==> src/rtl/instr_fetch_pkg.sv <==
// rtl/instr_fetch_pkg.sv - shared constants and types for the instruction fetch stage
package instr_fetch_pkg;

  localparam logic [31:0] NOP_INSTR        = 32'h0000_0013;
  localparam logic [31:0] DEFAULT_RESET_PC = 32'h0000_0000;

  typedef enum logic [1:0] {
    IDLE   = 2'd0,
    WAIT   = 2'd1,
    DROP   = 2'd2,
    HALTED = 2'd3
  } fetch_state_e;

  typedef struct packed {
    logic [31:0] instr;
    logic [31:0] pc;
  } fetch_entry_t;

endpackage

==> src/rtl/fetch_fifo.sv <==
// rtl/fetch_fifo.sv - small synchronous FIFO holding fetched {instr, pc} entries
module fetch_fifo #(
  parameter int DEPTH = 2,
  parameter int WIDTH = 64
) (
  input  logic                     clk,
  input  logic                     rst,
  input  logic                     push,
  input  logic [WIDTH-1:0]         push_data,
  input  logic                     pop,
  input  logic                     flush,
  output logic [WIDTH-1:0]         head_data,
  output logic [$clog2(DEPTH):0]   count,
  output logic                     full,
  output logic                     empty
);

  localparam int AW = $clog2(DEPTH);
  localparam logic [AW-1:0] PTR_ONE = AW'(1);
  localparam logic [AW:0]   CNT_ONE = (AW+1)'(1);
  localparam logic [AW:0]   CNT_MAX = (AW+1)'(DEPTH);

  logic [WIDTH-1:0] mem_q [DEPTH];
  logic [WIDTH-1:0] mem_d [DEPTH];
  logic [AW-1:0]    wr_ptr_q, wr_ptr_d, rd_ptr_q, rd_ptr_d;
  logic [AW:0]      count_q, count_d;
  logic             do_push, do_pop;

  // Flush wins over both push and pop.
  always_comb begin
    do_push  = push & ~full & ~flush;
    do_pop   = pop & ~empty & ~flush;
    mem_d    = mem_q;
    wr_ptr_d = wr_ptr_q;
    rd_ptr_d = rd_ptr_q;
    count_d  = count_q;
    if (do_push) mem_d[wr_ptr_q] = push_data;
    if (flush) begin
      wr_ptr_d = '0;
      rd_ptr_d = '0;
      count_d  = '0;
    end else begin
      if (do_push) wr_ptr_d = wr_ptr_q + PTR_ONE;
      if (do_pop)  rd_ptr_d = rd_ptr_q + PTR_ONE;
      if (do_push && !do_pop)      count_d = count_q + CNT_ONE;
      else if (do_pop && !do_push) count_d = count_q - CNT_ONE;
    end
  end

  always_ff @(posedge clk) begin
    if (rst) begin
      wr_ptr_q <= '0;
      rd_ptr_q <= '0;
      count_q  <= '0;
    end else begin
      wr_ptr_q <= wr_ptr_d;
      rd_ptr_q <= rd_ptr_d;
      count_q  <= count_d;
    end
  end

  always_ff @(posedge clk) begin
    mem_q <= mem_d;
  end

  assign head_data = mem_q[rd_ptr_q];
  assign count     = count_q;
  assign full      = (count_q == CNT_MAX);
  assign empty     = (count_q == '0);

endmodule

==> src/rtl/instr_fetch.sv <==
// rtl/instr_fetch.sv - fetch PC, single-outstanding imem requests and decode-facing queue
module instr_fetch
  import instr_fetch_pkg::*;
#(
  parameter logic [31:0] RESET_PC = DEFAULT_RESET_PC,
  parameter int          DEPTH    = 2
) (
  input  logic        clk,
  input  logic        rst,
  output logic        imem_req_valid,
  output logic [31:0] imem_req_addr,
  input  logic        imem_req_ready,
  input  logic        imem_rsp_valid,
  input  logic [31:0] imem_rsp_data,
  input  logic        stall_in_if,
  input  logic        redirect_valid,
  input  logic [31:0] redirect_pc,
  input  logic        halt_in_if,
  output logic        valid_out_if,
  output logic [31:0] instr_out_if,
  output logic [31:0] pc_out_if,
  output logic        halt_out_if
);

  localparam int CW = $clog2(DEPTH) + 1;

  fetch_state_e state_q, state_d;
  logic [31:0]  fetch_pc_q, fetch_pc_d;
  logic [31:0]  req_pc_q, req_pc_d;
  logic         halt_q, halt_d;

  logic         req_fire, redirect_take, misaligned;
  logic         push, pop, flush;
  logic [CW-1:0] fifo_count;
  logic         fifo_full, fifo_empty;
  fetch_entry_t push_entry, head;

  assign req_fire      = imem_req_valid & imem_req_ready;
  assign redirect_take = redirect_valid & (state_q != HALTED);
  assign misaligned    = (redirect_pc[1:0] != 2'b00);

  always_ff @(posedge clk) begin
    if (rst) begin
      state_q    <= IDLE;
      fetch_pc_q <= RESET_PC;
      req_pc_q   <= RESET_PC;
      halt_q     <= 1'b0;
    end else begin
      state_q    <= state_d;
      fetch_pc_q <= fetch_pc_d;
      req_pc_q   <= req_pc_d;
      halt_q     <= halt_d;
    end
  end

  // A redirect turns any request still owed to us (including one accepted this cycle) into a drop.
  always_comb begin
    state_d = state_q;
    case (state_q)
      IDLE:       if (req_fire) state_d = WAIT;
      WAIT, DROP: if (imem_rsp_valid) state_d = IDLE;
      HALTED:     state_d = HALTED;
    endcase
    if (redirect_take) begin
      if (misaligned)              state_d = HALTED;
      else if (state_d == WAIT)    state_d = DROP;
    end
    if (halt_in_if) state_d = HALTED;
  end

  always_comb begin
    imem_req_valid = (state_q == IDLE) && (fifo_count < CW'(DEPTH)) && !rst;
  end

  assign imem_req_addr = fetch_pc_q;

  always_comb begin
    fetch_pc_d = fetch_pc_q;
    if (req_fire) fetch_pc_d = fetch_pc_q + 32'd4;
    if (redirect_take && !misaligned) fetch_pc_d = redirect_pc;
    req_pc_d = req_fire ? fetch_pc_q : req_pc_q;
    halt_d   = halt_q | halt_in_if | (redirect_take & misaligned);
  end

  always_comb begin
    push_entry.instr = imem_rsp_data;
    push_entry.pc    = req_pc_q;
    push  = (state_q == WAIT) & imem_rsp_valid & ~redirect_take & ~halt_in_if & ~fifo_full;
    pop   = valid_out_if & ~stall_in_if;
    flush = redirect_take;
  end

  fetch_fifo #(
    .DEPTH (DEPTH),
    .WIDTH ($bits(fetch_entry_t))
  ) u_fifo (
    .clk       (clk),
    .rst       (rst),
    .push      (push),
    .push_data (push_entry),
    .pop       (pop),
    .flush     (flush),
    .head_data (head),
    .count     (fifo_count),
    .full      (fifo_full),
    .empty     (fifo_empty)
  );

  assign valid_out_if = ~fifo_empty;
  assign instr_out_if = fifo_empty ? NOP_INSTR : head.instr;
  assign pc_out_if    = fifo_empty ? fetch_pc_q : head.pc;
  assign halt_out_if  = halt_q;

endmodule

==> config.mk <==
export PLATFORM = ihp-sg13g2
export DESIGN_NAME = instr_fetch
export DESIGN_NICKNAME = d
export VERILOG_FILES = /design/src/rtl/instr_fetch_pkg.sv /design/src/rtl/fetch_fifo.sv /design/src/rtl/instr_fetch.sv
export SDC_FILE = /design/constraint.sdc
export NUM_CORES = 1
export LEC_CHECK = 0
export BUFFER_PORTS_ARGS = -buffer_cell sg13g2_buf_2
export CORE_ASPECT_RATIO = 1.2
export CORE_UTILIZATION = 53
export CTS_CLUSTER_DIAMETER = 60
export CTS_CLUSTER_SIZE = 4
export DETAILED_ROUTE_END_ITERATION = 8
export GPL_TIMING_DRIVEN = 0
export PLACE_DENSITY = 0.87
export SETUP_SLACK_MARGIN = 0.02
export SLEW_MARGIN = 20
export SYNTH_ARGS = -nofsm -noshare
export SYNTH_HDL_FRONTEND = slang
export SYNTH_HIERARCHICAL = 1
export SYNTH_SLANG_ARGS = --single-unit
==> constraint.sdc <==
create_clock -name clk -period 1.75 [get_ports clk]
set_input_delay 0.175 -clock clk [delete_from_list [all_inputs] [get_ports clk]]
set_output_delay 0.175 -clock clk [all_outputs]
set_load 0.02 [all_outputs]
* After elaboration in Yosys (flattened, before gate mapping)
Cells that the tools add are included.
** Word-level totals
- Register bits after elaboration :: 199
- Input port bits :: 71
- Logic and storage cells :: 81
** Operators by class
- Multiplexer cells :: 19
- Bitwise operators :: 21
- Magnitude comparators :: 4
- Reductions and logical operators :: 17
- Equal/unequal tests :: 6
- Add/subtract/negate cells :: 5
** Operators with widths (count)
- 2-to-1 mux 64 bit :: 4
- bitwise mux 128 bit :: 1
- 2-to-1 mux 32 bit :: 4
- demux 64 bit (select 1 bit) :: 1
- adder 32 x 3 -> 32 bit (second input constant) :: 1
- 2-to-1 mux 2 bit :: 8
- AND 1 bit :: 12
- equality test 2 bit (second input constant) :: 3
- logical AND 1 bit :: 6
- case mux 2 bit (3 select lines) :: 1
- nonzero test 2 bit :: 3
- NOT 1 bit :: 5
- equality test 2 x 1 -> 1 bit (second input constant) :: 2
- >= comparator 2 bit (second input constant) :: 2
- zero test 1 bit :: 4
- zero test 2 bit :: 2
- NOT 1 -> 2 bit :: 2
- OR reduction 2 bit :: 2
- adder 1 bit (second input constant) :: 2
- adder 2 x 1 -> 2 bit (second input constant) :: 1
- less-than comparator 2 x 1 -> 1 bit (second input constant) :: 1
- less-than comparator 2 bit (second input constant) :: 1
- inequality test 2 bit (second input constant) :: 1
- bitwise OR 1 bit :: 2
- subtractor 2 x 1 -> 2 bit (second input constant) :: 1

* Longest topological paths before layout
- Depth after elaboration :: 12
- Gate-level depth with buffers :: 10
- Mapped depth without buffers :: 6

* Hierarchy
The synthesis kept the hierarchy.
** By module, submodules not included
- fetch_fifo :: cells an instance 374, area each 10900.9 sq um, times used 1, sequential area each 6466.5 sq um
- instr_fetch :: cells an instance 428, area each 6716.9 sq um, times used 1, sequential area each 3086.3 sq um

* Worst setup path before layout
No wires, ideal clock.
- Path type :: flip-flop to flip-flop
- Start :: register u_fifo.count_q[0] (netlist: u_fifo/count[0])
- End :: register u_fifo/mem_q[66] in the netlist's numbering
- Library setup time :: 0.122 ns
- Arrival :: 1.261 ns
- Period minus slack after synthesis :: 1.383 ns
- Stages on the path, launching flop included :: 11
- Path buffers :: 4
- Path slack :: 0.367 ns
- Path through :: dfrbpq_1 -> buf_8 -> nand2b_2 -> inv_2 -> nor4_1 -> buf_2 -> inv_1 -> nor4_2 -> buf_8 -> buf_16 -> mux2_1
** On the way
- Word-level cells in the longest chain between the ends :: 5
** RTL lines
- from (decl) :: line fetch_fifo.sv:26 : logic [AW:0] count_q, count_d;
- from (signal assigned) :: line fetch_fifo.sv:58 : count_q <= count_d;
- equality test 2 bit :: line fetch_fifo.sv:68 : assign full = (count_q == CNT_MAX);
- named net fifo_full :: line instr_fetch.sv:35 : logic fifo_full, fifo_empty;
- NOT 1 bit :: line instr_fetch.sv:88 : push = (state_q == WAIT) & imem_rsp_valid & ~redirect_take & ~halt_in_if & ~fifo_full;
- AND 1 bit :: line instr_fetch.sv:88
- named net push :: line instr_fetch.sv:33 : logic push, pop, flush;
- AND 1 bit (2 in a row) :: line fetch_fifo.sv:31 : do_push = push & ~full & ~flush;
- to (signal assigned) :: line fetch_fifo.sv:63 : mem_q <= mem_d;
- to (decl) :: line fetch_fifo.sv:23 : logic [WIDTH-1:0] mem_q [DEPTH];
The timed path passes the listed nets, and every way through them passes these cells.
A chain may end at the register's enable or synchronous reset.

==> results_dict.tcl <==
set metrics [dict create \
    drc_errors 0 \
    final_nets 1390 \
    synth-seq-cells 195 \
    wl_metal4_microns 1580 \
    insertion_delay_ps 380 \
    utilization_pct 72.1 \
    min_period_ps 1620 \
    fin_total_pwr_mw 11.4 \
    critPathArrivalTime_ps 1440 \
    dieArea_sq_mm 0.0473 \
    io_pins 170 \
    wl_metal3_microns 15600 \
    finalMaxSlewViolations 0 \
    grt_overflow 0 \
    grt_max_degree 17 \
    setup_violations 0 \
    status "finished, violations left" \
    cts_root_buffer "buf_8" \
    relSlewSlack_pct 88.9 \
    gr-usage-all-layers_pct 10.7 \
    well_tap_count 0 \
    grt_pass1_wl_microns 56900 \
    synth_area_leaders "dfrbpq_1 (54%), mux2_1 (23%), a21oi_1 (3.3%)" \
    failed_checks "fanout limit" \
    synth_top_area_share_pct 54.2 \
    syn_area_sq_mm 0.0176 \
    synthCells 802 \
    crit_fanout 8 \
    ant_nets 0 \
    die_x_microns 201 \
    yosys_most_used_dff "dfrbpq_1" \
    hold_ws_ps 15.3 \
    clk_pin_slew_ps 30 \
    required_ps 1570 \
    clock_skew_ps 8.52 \
    start_kind "flip-flop" \
    dieHeight_microns 235 \
    synthTopCellsByCount "mux2_1 (226), dfrbpq_1 (195), nand2_1 (68), a21oi_1 (64), buf_1 (40)" \
    fin_crit_sh_pct 92.4 \
    cts_tree "built" \
    yosysWarnings 4 \
    p_leak_nw 774 \
    drive_above_1_share_pct 21.5 \
    crit_type "reg2out" \
    dp_hpwl_microns 29300 \
    drv_cap 0 \
    insertedDiodeCount 0 \
    routed_wl_microns 38100 \
    antenna_found_initial 0 \
    place.gp.congestion 0.530 \
    peakVddDrop_v 0.0122 \
    synth.distinct_cells 33 \
    ys_seq_area_share_pct 54.2 \
    synth_area_per_cell_sq_um 22.0 \
    grt_pass1_vias 7718 \
    routed_wire_length_per_instance_microns 28.9 \
    hold_class "in2reg" \
    yosysMostFrequentCell "mux2_1" \
    p_per_area_mw_per_mm2 483 \
    fp.coreArea_sq_mm 0.0326 \
    rsz0062_at_grt "false" \
    max_freq_ghz 0.619 \
    cp-end-kind "output port" \
    clock_path_buffers 3 \
    fanout_violations 1 \
    cts_sinks 195 \
    drt_iter0_markers 355 \
    avgViaCountPerCell 5.55 \
    metal2_length_microns 21000 \
    vias 7330 \
    numCtsBuffers 49 \
    hold_violations 0 \
    yosysTopAreaCell "dfrbpq_1" \
    rows 52 \
    initial_utilization_pct 54.0 \
    htreeDepth 5 \
    port_buffers 167 \
    tightest_slew_ps 277 \
    first_pass_iters 4 \
    area_delta_synth_final_pct 33.5 \
]
repair_timing:
action                                  4_1_cts  5_1_grt
hold buffers                                 43        2
endpoints found under the setup margin      168      152
resized for setup                            55       16
pin swaps                                     0        3
hold endpoints to repair                     68        2
setup buffers                                 0        6
sequential cells by signal, summed over array words and instances (netlist names):
signal and count:
imem_req_addr 30, u_fifo/wr_ptr_q 1, u_fifo/mem_q 128, req_pc_q 30, u_fifo/rd_ptr_q 1, halt_out_if 1
u_fifo/count 2, state_q 2
per-stage QoR:
stage	instances	TNS (ps)	setup WS (ps)	instance area, sq um
after floorplan	1000	0	367	19100
after global placement	1167	0	57.3	20600
after detailed placement	1217	-39920	-570	20900
after CTS	1312	0	22.3	23400
after global routing	1320	0	20.5	23500
final	1320	0	134	23500
cell type report:
class / instances / area (sq um)
Sequential cell: 195 / 9550
Fill cell: 1324 / 9120
Multi-Input combinational cell: 528 / 6970
Timing Repair Buffer: 268 / 2880
Clock buffer: 49 / 1500
Tie cell: 201 / 1460
Buffer: 65 / 1080
Inverter: 11 / 61.7
Clock inverter: 3 / 16.3
placed cells by master, fill, tap and decap left out:
| cell type | n |
|---|---|
| inv_1 | 13 |
| nand3b_1 | 2 |
| dfrbpq_1 | 195 |
| inv_2 | 1 |
| nand2_1 | 68 |
| a221oi_1 | 1 |
| nor4_2 | 2 |
| o21ai_1 | 28 |
| and3_1 | 3 |
| buf_1 | 57 |
| buf_16 | 28 |
| buf_2 | 192 |
| dlygate4sd3_1 | 45 |
| nor4_1 | 1 |
| a21oi_1 | 64 |
| buf_8 | 47 |
| xnor2_1 | 7 |
| and4_1 | 3 |
| or4_1 | 2 |
| nor2b_1 | 31 |
| nand2b_2 | 1 |
| a21o_1 | 2 |
| mux2_1 | 226 |
| and2_1 | 13 |
| or2_1 | 5 |
| buf_4 | 13 |
| tiehi | 195 |
| xor2_1 | 24 |
| nor3_1 | 4 |
| tielo | 6 |
| nand4_1 | 12 |
| nor2_1 | 13 |
| nand2b_1 | 4 |
| nand3_1 | 12 |
per-layer routing:
metal / vias up / part of all wire, % / track usage [%]
Metal5: - / 0.050 / 0
Metal4: 2 / 4.1 / 0.741
Metal3: 181 / 41 / 15.9
Metal2: 3362 / 55 / 27.4
Metal1: 3785 / - / -
critical path, cell delays in order (launching register included):
cell	delay, ps
dfrbpq_1	180
buf_2	100
buf_4	130
buf_4	120
buf_8	100
mux2_1	160
mux2_1	150
buf_2	110
report_power, final:
group,total (mW),switching [mW],internal (mW)
Combinational,0.792,0.328,0.464
Sequential,6.47,0.105,6.36
Clock,4.09,1.37,2.72
logic make-up after synthesis:
kind of cell	synth area share, %
compound gates	4.96
mux	23.3
xor+xnor	2.55
buf+inv	6.07
other cells	0.124
simple gates	8.80
flops	54.2
path summary, 6_finish.rpt:
kind                                 from                             end  slack (ps)  cells past startpoint
min reg2reg     req_pc_q[22]$_SDFFE_PP0P_       req_pc_q[22]$_SDFFE_PP0P_         310                      2
max          u_fifo/rd_ptr_q$_SDFFE_PP0P_                   pc_out_if[26]         130                      7
min                       redirect_pc[14]  imem_req_addr[14]$_SDFFE_PP0P_          20                      3
max reg2reg  u_fifo/count[0]$_SDFFE_PP0P_      u_fifo/mem_q[37]$_DFFE_PP_         150                     11
Power figures use the tool's default switching activity.
